<file path="config.mk">
export PLATFORM = ihp-sg13g2
export DESIGN_NAME = pi_controller_flat
export DESIGN_NICKNAME = d
export VERILOG_FILES = /design/src/rtl/pi_controller_if.sv /design/src/rtl/pi_controller.sv /design/src/flat_wrapper.sv
export SDC_FILE = /design/constraint.sdc
export NUM_CORES = 1
export LEC_CHECK = 0
export BUFFER_PORTS_ARGS = -buffer_cell sg13g2_buf_2
export CORE_AREA = 24 24 101 104
export CTS_CLUSTER_DIAMETER = 60
export DETAILED_ROUTE_END_ITERATION = 8
export DIE_AREA = 0 0 125 128
export PLACE_DENSITY = 0.8
export SYNTH_ARGS = -nofsm -noshare
export SYNTH_HDL_FRONTEND = slang
export SYNTH_SLANG_ARGS = --single-unit
export TNS_END_PERCENT = 100
</file>
<file path="constraint.sdc">
create_clock -name clk -period 1.4 [get_ports clk]
set_clock_uncertainty 0.1 [all_clocks]
set_input_delay 0.14 -clock clk [delete_from_list [all_inputs] [get_ports clk]]
set_output_delay 0.14 -clock clk [all_outputs]
set_load 0.05 [all_outputs]
</file>
<file path="src/rtl/pi_controller_if.sv">
// PI bus: device requests, CONO/CONI PI access and the CPU interrupt handshake.
// The master side is the CPU and devices; the slave side is the PI controller.
interface pi_controller_if;
  logic [1:7]   io_req;
  logic         cono_pi;
  logic [18:35] cono_data;
  logic [0:35]  coni_pi;
  logic         int_req;
  logic [2:0]   int_level;
  logic         int_ack;
  logic         int_done;
  logic         int_hold;
  logic         int_dismiss;

  modport master (
    output io_req, cono_pi, cono_data, int_ack, int_done, int_hold, int_dismiss,
    input  coni_pi, int_req, int_level
  );

  modport slave (
    input  io_req, cono_pi, cono_data, int_ack, int_done, int_hold, int_dismiss,
    output coni_pi, int_req, int_level
  );
endinterface

</file>
<file path="src/rtl/pi_controller.sv">
// Seven-level priority interrupt controller; int_req/int_level are registered one cycle after eligibility.
// Program requests (CONO 22/24, CONI 11-17) exist only when PI_PROG_REQ_EN is defined.
module pi_controller (
  input  logic           clk,
  input  logic           reset_n,
  pi_controller_if.slave pi
);
  typedef enum logic [1:0] {IDLE = 2'd0, REQ = 2'd1, EXEC = 2'd2} state_t;

  state_t      state_q, state_d;
  logic        pi_on_q, pi_on_d;
  logic [1:7]  level_on_q, level_on_d;
  logic [1:7]  in_prog_q, in_prog_d;
  logic [1:7]  prog_req_q;
  logic        int_req_q, int_req_d;
  logic [2:0]  int_level_q, int_level_d;
  logic [2:0]  lvl_latch_q, lvl_latch_d;
  logic [1:7]  sel;
  logic [2:0]  elig_lvl;
  logic        blocked;
  logic        dismissed;
  logic [0:35] coni;

  assign sel = pi.cono_data[29:35];

  // Lowest eligible level; an active level masks itself and everything below it.
  always_comb begin
    elig_lvl = 3'd0;
    blocked  = 1'b0;
    for (int n = 1; n <= 7; n++) begin
      blocked = blocked | in_prog_q[n];
      if (elig_lvl == 3'd0 && !blocked && pi_on_q &&
          ((pi.io_req[n] & level_on_q[n]) | prog_req_q[n]))
        elig_lvl = 3'(n);
    end
  end

  always_comb begin
    state_d     = state_q;
    pi_on_d     = pi_on_q;
    level_on_d  = level_on_q;
    in_prog_d   = in_prog_q;
    int_req_d   = int_req_q;
    int_level_d = int_level_q;
    lvl_latch_d = lvl_latch_q;
    dismissed   = 1'b0;

    if (pi.int_dismiss) begin
      for (int n = 1; n <= 7; n++) begin
        if (!dismissed && in_prog_q[n]) begin
          in_prog_d[n] = 1'b0;
          dismissed    = 1'b1;
        end
      end
    end

    case (state_q)
      IDLE: begin
        if (elig_lvl != 3'd0) begin
          state_d     = REQ;
          int_req_d   = 1'b1;
          int_level_d = elig_lvl;
        end
      end
      REQ: begin
        if (pi.int_ack) begin
          state_d                = EXEC;
          in_prog_d[int_level_q] = 1'b1;
          lvl_latch_d            = int_level_q;
          int_req_d              = 1'b0;
          int_level_d            = 3'd0;
        end else if (elig_lvl != 3'd0) begin
          int_level_d = elig_lvl;
        end else begin
          state_d     = IDLE;
          int_req_d   = 1'b0;
          int_level_d = 3'd0;
        end
      end
      EXEC: begin
        if (pi.int_done) begin
          if (!pi.int_hold)
            in_prog_d[lvl_latch_q] = 1'b0;
          state_d = IDLE;
        end
      end
      default: state_d = IDLE;
    endcase

    // Clear PI overrides the interrupt handshake of the same cycle.
    if (pi.cono_pi) begin
      if (pi.cono_data[23]) begin
        pi_on_d     = 1'b0;
        level_on_d  = '0;
        in_prog_d   = '0;
        state_d     = IDLE;
        int_req_d   = 1'b0;
        int_level_d = 3'd0;
      end else begin
        if (pi.cono_data[28])
          pi_on_d = 1'b1;
        else if (pi.cono_data[27])
          pi_on_d = 1'b0;
        if (pi.cono_data[25])
          level_on_d = level_on_q | sel;
        else if (pi.cono_data[26])
          level_on_d = level_on_q & ~sel;
      end
    end
  end

`ifdef PI_PROG_REQ_EN
  logic [1:7] prog_req_d;
  logic [1:7] ack_mask;
  logic       unused_cono;

  assign unused_cono = ^pi.cono_data[18:21];

  always_comb begin
    ack_mask = '0;
    if (state_q == REQ && pi.int_ack)
      ack_mask[int_level_q] = 1'b1;
    prog_req_d = prog_req_q & ~ack_mask;
    if (pi.cono_pi) begin
      if (pi.cono_data[23])
        prog_req_d = '0;
      else if (pi.cono_data[24])
        prog_req_d = prog_req_d | sel;
      else if (pi.cono_data[22])
        prog_req_d = prog_req_d & ~sel;
    end
  end

  always_ff @(posedge clk or negedge reset_n) begin
    if (!reset_n)
      prog_req_q <= '0;
    else
      prog_req_q <= prog_req_d;
  end
`else
  logic unused_cono;

  assign unused_cono = ^{pi.cono_data[18:22], pi.cono_data[24]};
  assign prog_req_q  = '0;
`endif

  always_ff @(posedge clk or negedge reset_n) begin
    if (!reset_n) begin
      state_q     <= IDLE;
      pi_on_q     <= 1'b0;
      level_on_q  <= '0;
      in_prog_q   <= '0;
      int_req_q   <= 1'b0;
      int_level_q <= 3'd0;
      lvl_latch_q <= 3'd0;
    end else begin
      state_q     <= state_d;
      pi_on_q     <= pi_on_d;
      level_on_q  <= level_on_d;
      in_prog_q   <= in_prog_d;
      int_req_q   <= int_req_d;
      int_level_q <= int_level_d;
      lvl_latch_q <= lvl_latch_d;
    end
  end

  always_comb begin
    coni        = '0;
    coni[11:17] = prog_req_q;
    coni[21:27] = in_prog_q;
    coni[28]    = pi_on_q;
    coni[29:35] = level_on_q;
  end

  assign pi.coni_pi   = coni;
  assign pi.int_req   = int_req_q;
  assign pi.int_level = int_level_q;
endmodule

</file>
<file path="src/flat_wrapper.sv">
// flat-port wrapper written by rule: the top's interface ports become plain ports
module pi_controller_flat 
  (clk, reset_n, pi_io_req, pi_cono_pi, pi_cono_data, pi_int_ack, pi_int_done, pi_int_hold, pi_int_dismiss, pi_coni_pi, pi_int_req, pi_int_level);
  pi_controller_if pi_i ();
  input  logic clk;
  input  logic reset_n;
  input wire logic [$bits(pi_i.io_req)-1:0] pi_io_req;
  input wire logic [$bits(pi_i.cono_pi)-1:0] pi_cono_pi;
  input wire logic [$bits(pi_i.cono_data)-1:0] pi_cono_data;
  input wire logic [$bits(pi_i.int_ack)-1:0] pi_int_ack;
  input wire logic [$bits(pi_i.int_done)-1:0] pi_int_done;
  input wire logic [$bits(pi_i.int_hold)-1:0] pi_int_hold;
  input wire logic [$bits(pi_i.int_dismiss)-1:0] pi_int_dismiss;
  output wire logic [$bits(pi_i.coni_pi)-1:0] pi_coni_pi;
  output wire logic [$bits(pi_i.int_req)-1:0] pi_int_req;
  output wire logic [$bits(pi_i.int_level)-1:0] pi_int_level;
  assign pi_i.io_req = pi_io_req;
  assign pi_i.cono_pi = pi_cono_pi;
  assign pi_i.cono_data = pi_cono_data;
  assign pi_i.int_ack = pi_int_ack;
  assign pi_i.int_done = pi_int_done;
  assign pi_i.int_hold = pi_int_hold;
  assign pi_i.int_dismiss = pi_int_dismiss;
  assign pi_coni_pi = pi_i.coni_pi;
  assign pi_int_req = pi_i.int_req;
  assign pi_int_level = pi_i.int_level;
  pi_controller u_core (.clk(clk), .reset_n(reset_n), .pi(pi_i));
endmodule
</file>
==> results of run 1 <==
## cells in the mapped netlist (2+ instances only)
| master | count | share of area, % |
|---|---|---|
| mux2_1 | 2 | 1.3 |
| nor2_1 | 6 | 1.5 |
| buf_1 | 26 | 6.6 |
| nand3_1 | 9 | 2.9 |
| nand2b_1 | 10 | 3.2 |
| and2_1 | 10 | 3.2 |
| nor4_2 | 2 | 1.5 |
| o21ai_1 | 15 | 4.8 |
| buf_2 | 2 | 0.64 |
| a22oi_1 | 9 | 3.4 |
| a21o_1 | 5 | 2.2 |
| nor2b_1 | 8 | 2.6 |
| nand2_1 | 22 | 5.6 |
| a21oi_1 | 15 | 4.8 |
| or2_1 | 2 | 0.64 |
| inv_1 | 15 | 2.9 |
| nand4_1 | 2 | 0.77 |
| a221oi_1 | 11 | 5.6 |
| nand3b_1 | 3 | 1.3 |
| dfrbpq_1 | 24 | 41 |
## critical path, cell delays in order, from the launching register on
cell and delay, ns:
dfrbpq_2 0.20, nor4_2 0.21, and3_1 0.19, a221oi_1 0.12, o21ai_1 0.18, or3_2 0.15, nand3_1 0.08
## power breakdown
part           total (uW)  switching (uW)  internal [uW]
combinational         432             288            144
clock                 307             151            156
sequential           1110            59.8           1050
total                1850             499           1350
## layout make-up
class	count	area, um^2
clock buffer	8	94.35
fill	351	2373
timing repair buffer	64	544.3
inverter	15	81.65
sequential	24	1183
tie	21	152.4
multi-input combinational	137	1377
## cell families (layout without fill, tap and decap cells)
kind of cell / count (synthesis) / after routing / share of synthesized area, %
and+or+nand+nor: 80 / 80 / 26.01
other: 1 / 21 / 0.2556
DFF: 24 / 24 / 41.41
AOI/OAI and AO/OA: 55 / 55 / 20.89
buffers and inverters: 43 / 87 / 10.16
muxes: 2 / 2 / 1.278
## per-layer routing
| layer | vias up | track usage, % |
|---|---|---|
| Metal5 | - | 0 |
| Metal2 | 711 | 14.98 |
| Metal4 | 0 | 0 |
| Metal1 | 819 | - |
| Metal3 | 31 | 9.129 |
## flip-flops by register name, summed over array words and instances (netlist names)
name	flops
u_core.pi.int_level	3
u_core.level_on_q	7
u_core.state_q	2
u_core.lvl_latch_q	3
u_core.pi_on_q	1
u_core.pi.int_req	1
u_core.in_prog_q	7
## per-stage QoR
step | setup WS (ns) | area [um^2] | TNS, ns | total power [uW]
2_1_floorplan | 0.03322 | 2990 | 0 | 1419
3_3_place_gp | 0.08083 | 3284 | 0 | 1533
3_5_place_dp | 0.05183 | 3284 | 0 | 1541
4_1_cts | 0.03859 | 3378 | 0 | 1845
5_1_grt | -0.02742 | 3433 | -0.04822 | 1928
6_report | 0.03294 | 3433 | 0 | 1846
## worst max path at each step
| stage | from | to | slack [ns] | cells after the start |
|---|---|---|---|---|
| floorplan | u_core.in_prog_q[4]$_DFF_PN0_ | u_core.pi.int_level[0]$_DFF_PN0_ | 0.03 | 6 |
| global placement | u_core.in_prog_q[3]$_DFF_PN0_ | u_core.pi.int_level[0]$_DFF_PN0_ | 0.08 | 6 |
| detailed placement | u_core.in_prog_q[3]$_DFF_PN0_ | u_core.pi.int_level[0]$_DFF_PN0_ | 0.05 | 6 |
| CTS | u_core.in_prog_q[3]$_DFF_PN0_ | u_core.pi.int_level[0]$_DFF_PN0_ | 0.04 | 6 |
| global route | u_core.in_prog_q[3]$_DFF_PN0_ | u_core.pi.int_level[1]$_DFF_PN0_ | -0.03 | 6 |
| finish | u_core.in_prog_q[3]$_DFF_PN0_ | u_core.pi.int_level[1]$_DFF_PN0_ | 0.03 | 6 |
## what timing repair did
action                     in CTS  in global routing
resized for setup               0                  3
setup buffers                   0                  6
setup endpoints to repair       0                  4
## cells in the final DEF (no fill, tap or decap), drive strengths merged, types with 10 or more instances in the layout
master	count
dfrbpq	24
nand2	22
o21ai	15
nand2b	10
a221oi	11
inv	15
a21oi	15
and2	10
tielo	21
buf	72
==> flow_metrics.py, run 1 <==
metrics = {
    "grt": {
        "grt_max_degree": 9,
        "grt_use_total_pct": 5.838,
        "grt_pass1_wl_um": 10320,
        "antenna_found_initial": 0,
        "first_global_vias": 1584,
        "grt_overflow": 0,
    },
    "drt": {
        "first_iter_violations": 106,
        "wl_metal4_um": 115,
        "detail-route-antenna-nets": 0,
        "vias": 1561,
        "highest_layer": "Metal4",
        "wl_per_cell_um": 25.55,
        "metal3_wirelength_um": 3078,
        "firstDrtPassIters": 4,
        "routed_wl_um": 6874,
        "viasPerCell": 5.803,
        "post-route-drc-count": 0,
        "metal2_length_um": 3680,
    },
    "die": {
        "dieArea_mm2": 0.01600,
        "pin_count": 72,
        "initial_core_util_pct": 48.91,
        "nWellTaps": 0,
        "coreArea_mm2": 0.005806,
        "rows": 20,
        "dieHeight_um": 128,
        "fp.dieW_um": 125,
    },
    "power": {
        "ir_drop_v": 0.004169,
        "p_leak_uw": 0.1605,
        "power-per-cell-area_mw_per_mm2": 537.8,
    },
    "cts": {
        "cts_root_buf": "buf_4",
        "numCtsBuffers": 5,
        "clock_sinks": 24,
        "cts_hold_buf": 0,
        "cts_buffer_depth": 2,
        "htreeDepth": 2,
        "clk_latency_ns": 0.20,
        "clkTransAtPathRegs_ns": 0.05,
        "cts_tree": "built",
    },
    "hold_path": {
        "hp-start": "pi_cono_data[7]",
        "hold-path-cell-count": 3,
        "min_to": "u_core.pi_on_q$_DFFE_PN0P_",
        "hold_path_class": "in2reg",
    },
    "placement": {
        "place_congestion": 0.5263,
        "dpl.cell_count": 255,
        "place.port_buffers": 44,
        "dp_hpwl_um": 5742,
    },
    "worst_setup_path": {
        "crit_type": "reg2reg",
        "start_kind": "register",
        "worstPathRequired_ns": 1.37,
        "endpoint_kind": "register",
        "r2r_end": "u_core.pi.int_level[1]$_DFF_PN0_",
        "crit_fanout": 4,
        "rr_worst_depth": 6,
        "cp.arrival_ns": 1.33,
        "reg2reg_setup_slack_ns": 0.03,
        "timing.rr.start": "u_core.in_prog_q[3]$_DFF_PN0_",
    },
    "layout": {
        "drive_gt1_share_pct": 22.30,
        "layout.nets": 300,
        "fin_cells": 269,
        "num_antenna_cells": 0,
        "final_util_pct": 59.13,
        "syn2layout_area_growth_pct": 20.89,
    },
    "sta": {
        "setup_viol": 0,
        "rsz0062_at_grt": "true",
        "slew_violations": 0,
        "fmax_mhz": 731.5,
        "tightest_slew_ns": 0.2596,
        "period_needed_ns": 1.367,
        "fanout_violations": 0,
        "holdWs_ns": 0.02920,
        "relSlewSlack_pct": 89.65,
        "hold_violations": 0,
        "fin_crit_sh_pct": 97.65,
    },
    "yosys": {
        "yosysUniqueCellTypes": 27,
        "dominantRegCellSynth": "dfrbpq_1",
        "synth.cell_area_mm2": 0.002840,
        "ys_ff_latch": 24,
        "synth_area_per_cell_um2": 13.85,
        "ys_seq_area_share_pct": 41.41,
        "syn_inst": 205,
        "yosys_warnings": 1,
    },
    "outcome": {
        "outcome": "complete, no violations",
    },
    "job": {
        "maxCapViolations": 0,
    },
}
Power figures use the tool's default switching activity.
==> inputs of run 2 (changes only) <==
- ABC_AREA: not set -> 1
- CORE_AREA: 24 24 101 104 -> 24 24 100 103
- DIE_AREA: 0 0 125 128 -> 0 0 124 127
==> flow_metrics.py, run 2 <==
metrics = {
    "outcome": {
        "outcome": "complete, no violations",
    },
    "yosys": {
        "synth.cell_area_mm2": 0.002776,
        "netlist.area_leader.share_pct": 42.35,
        "ys_seq_area_share_pct": 42.35,
        "synth_area_per_cell_um2": 12.45,
        "yosys-top-cells-count": "inv_1, nand2_1, buf_1, dfrbpq_1",
        "yosys-top-cells-area": "dfrbpq_1, nand2_1, inv_1, nor3_1, buf_1",
        "yosysMostFrequentCell": "inv_1",
        "yosys_warnings": 1,
        "syn_inst": 223,
        "synth_area_leader_cell": "dfrbpq_1",
        "dominantRegCellSynth": "dfrbpq_1",
        "yosysUniqueCellTypes": 23,
        "ys_ff_latch": 24,
    },
    "worst_setup_path": {
        "crit_path_top_delay_cell": "dfrbpq_2",
        "crit_fanout": 5,
        "crit_type": "reg2reg",
        "path_cells": "nor2_2, nand2_2, o21ai_1, nor2_2, nand2_2, nand3_1, nor3_2, nor2_1, nor2_1, nor2_1",
        "reg2reg_setup_slack_ns": 0.09,
        "worstPathRequired_ns": 1.38,
        "cp.arrival_ns": 1.29,
        "crit_path_frequent_cell": "nor2_1",
        "endpoint_kind": "register",
        "cpPeakStageDelay_ns": 0.21,
        "rr_worst_depth": 10,
        "start_kind": "register",
    },
    "die": {
        "rows": 20,
        "dieArea_mm2": 0.01575,
        "nWellTaps": 0,
        "initial_core_util_pct": 48.42,
        "pin_count": 72,
        "dieHeight_um": 127,
        "fp.dieW_um": 124,
        "coreArea_mm2": 0.005734,
    },
    "drt": {
        "vias": 1482,
        "first_iter_violations": 72,
        "post-route-drc-count": 0,
        "detail-route-antenna-nets": 0,
        "wl_metal4_um": 119,
        "metal2_length_um": 3450,
        "wl_per_cell_um": 23.30,
        "viasPerCell": 5.312,
        "firstDrtPassIters": 4,
        "routed_wl_um": 6501,
        "metal3_wirelength_um": 2931,
    },
    "hold_path": {
        "hold-path-cell-count": 2,
        "hold_path_class": "in2reg",
    },
    "cts": {
        "cts_tree": "built",
        "cts_buffer_depth": 2,
        "clk_latency_ns": 0.19,
        "cts_root_buf": "buf_4",
        "clock_sinks": 24,
        "clkTransAtPathRegs_ns": 0.04,
        "htreeDepth": 2,
        "numCtsBuffers": 5,
    },
    "sta": {
        "rsz0062_at_grt": "true",
        "fanout_violations": 0,
        "hold_violations": 0,
        "fin_crit_sh_pct": 93.54,
        "fmax_mhz": 763.6,
        "tightest_slew_ns": 0.2195,
        "relSlewSlack_pct": 91.25,
        "setup_viol": 0,
        "period_needed_ns": 1.310,
        "holdWs_ns": 0.02626,
        "slew_violations": 0,
    },
    "layout": {
        "syn2layout_area_growth_pct": 19.28,
        "reg_top3": "u_core.in_prog_q: 7 flops, u_core.level_on_q: 7 flops",
        "final_cell_mix": "buf_2, inv_1, nand2_1, dfrbpq_1",
        "layout_commonest_cell": "buf_2",
        "drive_gt1_share_pct": 22.94,
        "final_util_pct": 57.75,
        "finalInstanceArea_mm2": 0.003311,
        "layout.nets": 313,
        "num_antenna_cells": 0,
    },
    "placement": {
        "dp_hpwl_um": 5540,
        "dpl_cell_area_mm2": 0.003204,
        "place_congestion": 0.5338,
        "place.port_buffers": 44,
    },
    "power": {
        "ir_drop_v": 0.005183,
        "power-per-cell-area_mw_per_mm2": 597.5,
        "p_leak_uw": 0.1607,
    },
    "grt": {
        "first_global_vias": 1531,
        "grt_overflow": 0,
        "antenna_found_initial": 0,
        "grt_pass1_wl_um": 9763,
        "grt_max_degree": 9,
        "grt_use_total_pct": 5.643,
    },
    "job": {
        "maxCapViolations": 0,
    },
}
[run 2: metrics by stage]
step | instances | setup WS (ns) | power, uW | TNS [ns]
after floorplan | 243 | 0.06838 | 1553 | 0
after global placement | 271 | 0.1021 | 1699 | 0
after detailed placement | 271 | 0.06046 | 1710 | 0
after CTS | 276 | 0.04917 | 1977 | 0
after global routing | 279 | -0.02083 | 2077 | -0.02465
final | 279 | 0.09042 | 1978 | 0
[run 2: timing repair]
| action | in CTS | in global routing |
|---|---|---|
| gates resized for setup | 0 | 5 |
| hold buffers | 0 | 0 |
| setup buffers | 0 | 3 |
| setup endpoints to repair | 0 | 4 |
[run 2: kinds of logic (layout without fill, tap and decap cells)]
| group | count (synthesis) | count (layout) | synth area share (%) |
|---|---|---|---|
| buffers and inverters | 60 | 96 | 13.33 |
| and+or+nand+nor | 105 | 105 | 32.88 |
| other | 1 | 21 | 0.2614 |
| AOI/OAI and AO/OA | 33 | 33 | 11.17 |
| DFF | 24 | 24 | 42.35 |
[run 2: final timing paths]
| path | to | start |
|---|---|---|
| setup reg to reg | u_core.pi.int_req$_DFF_PN0_ | u_core.in_prog_q[1]$_DFF_PN0_ |
| setup / recovery | u_core.pi.int_req$_DFF_PN0_ | u_core.in_prog_q[1]$_DFF_PN0_ |
| min in group asynchronous | u_core.pi.int_req$_DFF_PN0_ | reset_n |
| hold reg to reg | u_core.pi.int_req$_DFF_PN0_ | u_core.pi.int_req$_DFF_PN0_ |
| hold / removal | u_core.in_prog_q[4]$_DFF_PN0_ | pi_cono_data[12] |
| max in group asynchronous | u_core.level_on_q[5]$_DFFE_PN0P_ | reset_n |
[run 2: report_power, final]
group / switching, uW / internal (uW)
clock network: 136 / 131
logic: 396 / 160
registers: 64.5 / 1090
total: 597 / 1380
[run 2: layout make-up]
type                            count  area (um^2)
Clock buffer                        5        72.58
Fill cell                         352         2422
Inverter                           36        196.0
Multi-Input combinational cell    138         1230
Sequential cell                    24         1179
Tie cell                           21        152.4
Timing Repair Buffer               55        480.8
[run 2: critical path: cells and delay by family (launching register included)]
family,cells,cell delay (ns)
AO/OA/AOI/OAI,1,0.16
flip-flops,1,0.21
AND/OR/NAND/NOR,9,0.73
[run 2: layer usage]
metal / global-route usage, % / part of all wire [%] / vias up
Metal2: 14.08 / 53 / 636
Metal1: - / - / 812
Metal3: 9.127 / 45 / 34
Metal4: 0 / 1.8 / 0
Metal5: 0 / 0 / -
==> inputs of run 3 (changes only) <==
- CORE_AREA: 24 24 100 103 -> 35 35 110 113
- CTS_BUF_LIST: not set -> sg13g2_buf_8
- DIE_AREA: 0 0 124 127 -> 0 0 145 148
- PLACE_DENSITY: 0.8 -> 0.82
- SETUP_SLACK_MARGIN: not set -> 0.2
==> flow_metrics.py, run 3 (synthesis results as in run 2) <==
metrics = {
    "sta": {
        "setup_viol": 0,
        "slew_violations": 0,
        "fanout_violations": 0,
        "hold_violations": 0,
        "holdWs_ns": 0.05424,
        "relSlewSlack_pct": 90.48,
        "period_needed_ns": 1.397,
        "fin_setup_tns_ns": 0,
        "rsz0062_at_grt": "true",
        "fin_crit_sh_pct": 99.76,
        "fin_ws_ns": 0.003368,
        "fmax_mhz": 716.0,
        "tightest_slew_ns": 0.2386,
    },
    "cts": {
        "cts_buffer_depth": 2,
        "htreeDepth": 2,
        "clock_sinks": 24,
        "cts_root_buf": "buf_8",
        "cts_tree": "built",
        "clk_latency_ns": 0.14,
        "numCtsBuffers": 5,
        "cts_hold_buf": 0,
        "clkTransAtPathRegs_ns": 0.03,
    },
    "drt": {
        "viasPerCell": 5.395,
        "vias": 1651,
        "routed_wl_um": 7769,
        "post-route-drc-count": 0,
        "detail-route-antenna-nets": 0,
        "firstDrtPassIters": 4,
        "wl_per_cell_um": 25.39,
        "first_iter_violations": 56,
    },
    "worst_setup_path": {
        "path_cells": "nor2_2, nand2_2, o21ai_1, nor2_2, nand2_2, nand3_1, buf_1, o21ai_1, nand3_1, o21ai_1",
        "start_kind": "register",
        "reg2reg_setup_slack_ns": 0.003,
        "critPathBufInv": 1,
        "crit_path_top_delay_cell": "dfrbpq_2",
        "endpoint_kind": "register",
        "rr_worst_depth": 10,
        "worstPathRequired_ns": 1.31,
        "crit_fanout": 5,
        "r2r_end": "u_core.pi.int_level[0]$_DFF_PN0_",
        "timing.rr.start": "u_core.in_prog_q[2]$_DFF_PN0_",
        "cpPeakStageDelay_ns": 0.20,
        "crit_path_frequent_cell": "o21ai_1",
        "path_depth": 10,
        "cp.arrival_ns": 1.30,
        "endpoint": "u_core.pi.int_level[0]$_DFF_PN0_",
        "crit_family": "simple AND/OR/NAND/NOR gates",
        "crit_type": "reg2reg",
        "critPathLaunch": "u_core.in_prog_q[2]$_DFF_PN0_",
    },
    "die": {
        "fp.dieW_um": 145,
        "nWellTaps": 0,
        "pin_count": 72,
        "dieHeight_um": 148,
        "dieArea_mm2": 0.02146,
        "rows": 19,
        "coreArea_mm2": 0.005378,
        "initial_core_util_pct": 51.62,
    },
    "placement": {
        "place.port_buffers": 44,
        "dp_slack_ns": 0.09429,
        "place_congestion": 0.5277,
        "dp_hpwl_um": 6237,
    },
    "layout": {
        "drive_gt1_share_pct": 29.41,
        "final_cell_mix": "buf_2, inv_1, nand2_1, buf_1, tielo",
        "fillers": 279,
        "num_antenna_cells": 0,
        "multi_input_area_mm2": 0.001268,
        "syn2layout_area_growth_pct": 30.26,
        "layout.nets": 337,
        "layout_commonest_cell": "buf_2",
        "regArea_mm2": 0.001190,
        "reg_top3": "u_core.in_prog_q: 7 flops, u_core.level_on_q: 7 flops",
    },
    "hold_path": {
        "hold_path_class": "in2reg",
        "hp-start": "pi_cono_data[12]",
    },
    "job": {
        "maxCapViolations": 0,
    },
    "power": {
        "p_leak_uw": 0.1318,
        "power-per-cell-area_mw_per_mm2": 618.9,
        "ir_drop_v": 0.01318,
    },
    "outcome": {
        "outcome": "complete, no violations",
    },
    "grt": {
        "first_global_vias": 1649,
        "grt_use_total_pct": 4.648,
        "antenna_found_initial": 0,
        "grt_pass1_wl_um": 11170,
        "grt_max_degree": 9,
        "grt_overflow": 0,
    },
}
## run 3: cell count changes in the layout (fill, tap and decap cells not counted), sizes merged
cell,before,now
buf,60,84
inv,36,39
## run 3: worst min-delay path by stage
| stage | endpoint | slack [ns] | cells past startpoint |
|---|---|---|---|
| floorplan | u_core.in_prog_q[4]$_DFF_PN0_ | 0.13 | 1 |
| detailed placement | u_core.level_on_q[3]$_DFFE_PN0P_ | 0.19 | 2 |
| CTS | u_core.in_prog_q[4]$_DFF_PN0_ | 0.05 | 2 |
| global placement | u_core.level_on_q[3]$_DFFE_PN0P_ | 0.19 | 2 |
| finish | u_core.in_prog_q[4]$_DFF_PN0_ | 0.05 | 2 |
| global route | u_core.in_prog_q[4]$_DFF_PN0_ | 0.06 | 2 |
## run 3: area by class of cell
class | count | area share, %
Multi-Input combinational cell | 138 | 35.07
Sequential cell | 24 | 32.92
Timing Repair Buffer | 79 | 18.51
Inverter | 36 | 5.569
Tie cell | 21 | 4.215
Clock buffer | 5 | 3.261
Clock inverter | 3 | 0.4516
## run 3: repair_timing
action                                  CTS  global route
setup buffers                            20             7
gates resized for setup                   4            19
endpoints found under the setup margin    5             9
pin swaps                                 8            14
## run 3: per-layer routing
layer / global-route usage (%) / wire, um / share of wire (%)
Metal5: 0 / 0 / 0
Metal4: 0 / 226 / 2.9
Metal3: 7.786 / 3535 / 46
Metal2: 11.18 / 4007 / 52
## run 3: power by group
part           internal, uW  switching [uW]
combinational           196             431
clock                   270             172
sequential             1100            71.3
## run 3: per-stage QoR
| step | instances | area (um^2) | power (uW) | util [%] |
|---|---|---|---|---|
| detailed placement | 271 | 3217 | 1719 | 59.82 |
| global placement | 271 | 3217 | 1710 | 59.82 |
| CTS | 299 | 3505 | 2193 | 65.18 |
| global route | 306 | 3616 | 2323 | 67.24 |
| floorplan | 243 | 2934 | 1558 | - |
| finish | 306 | 3616 | 2238 | 67.24 |
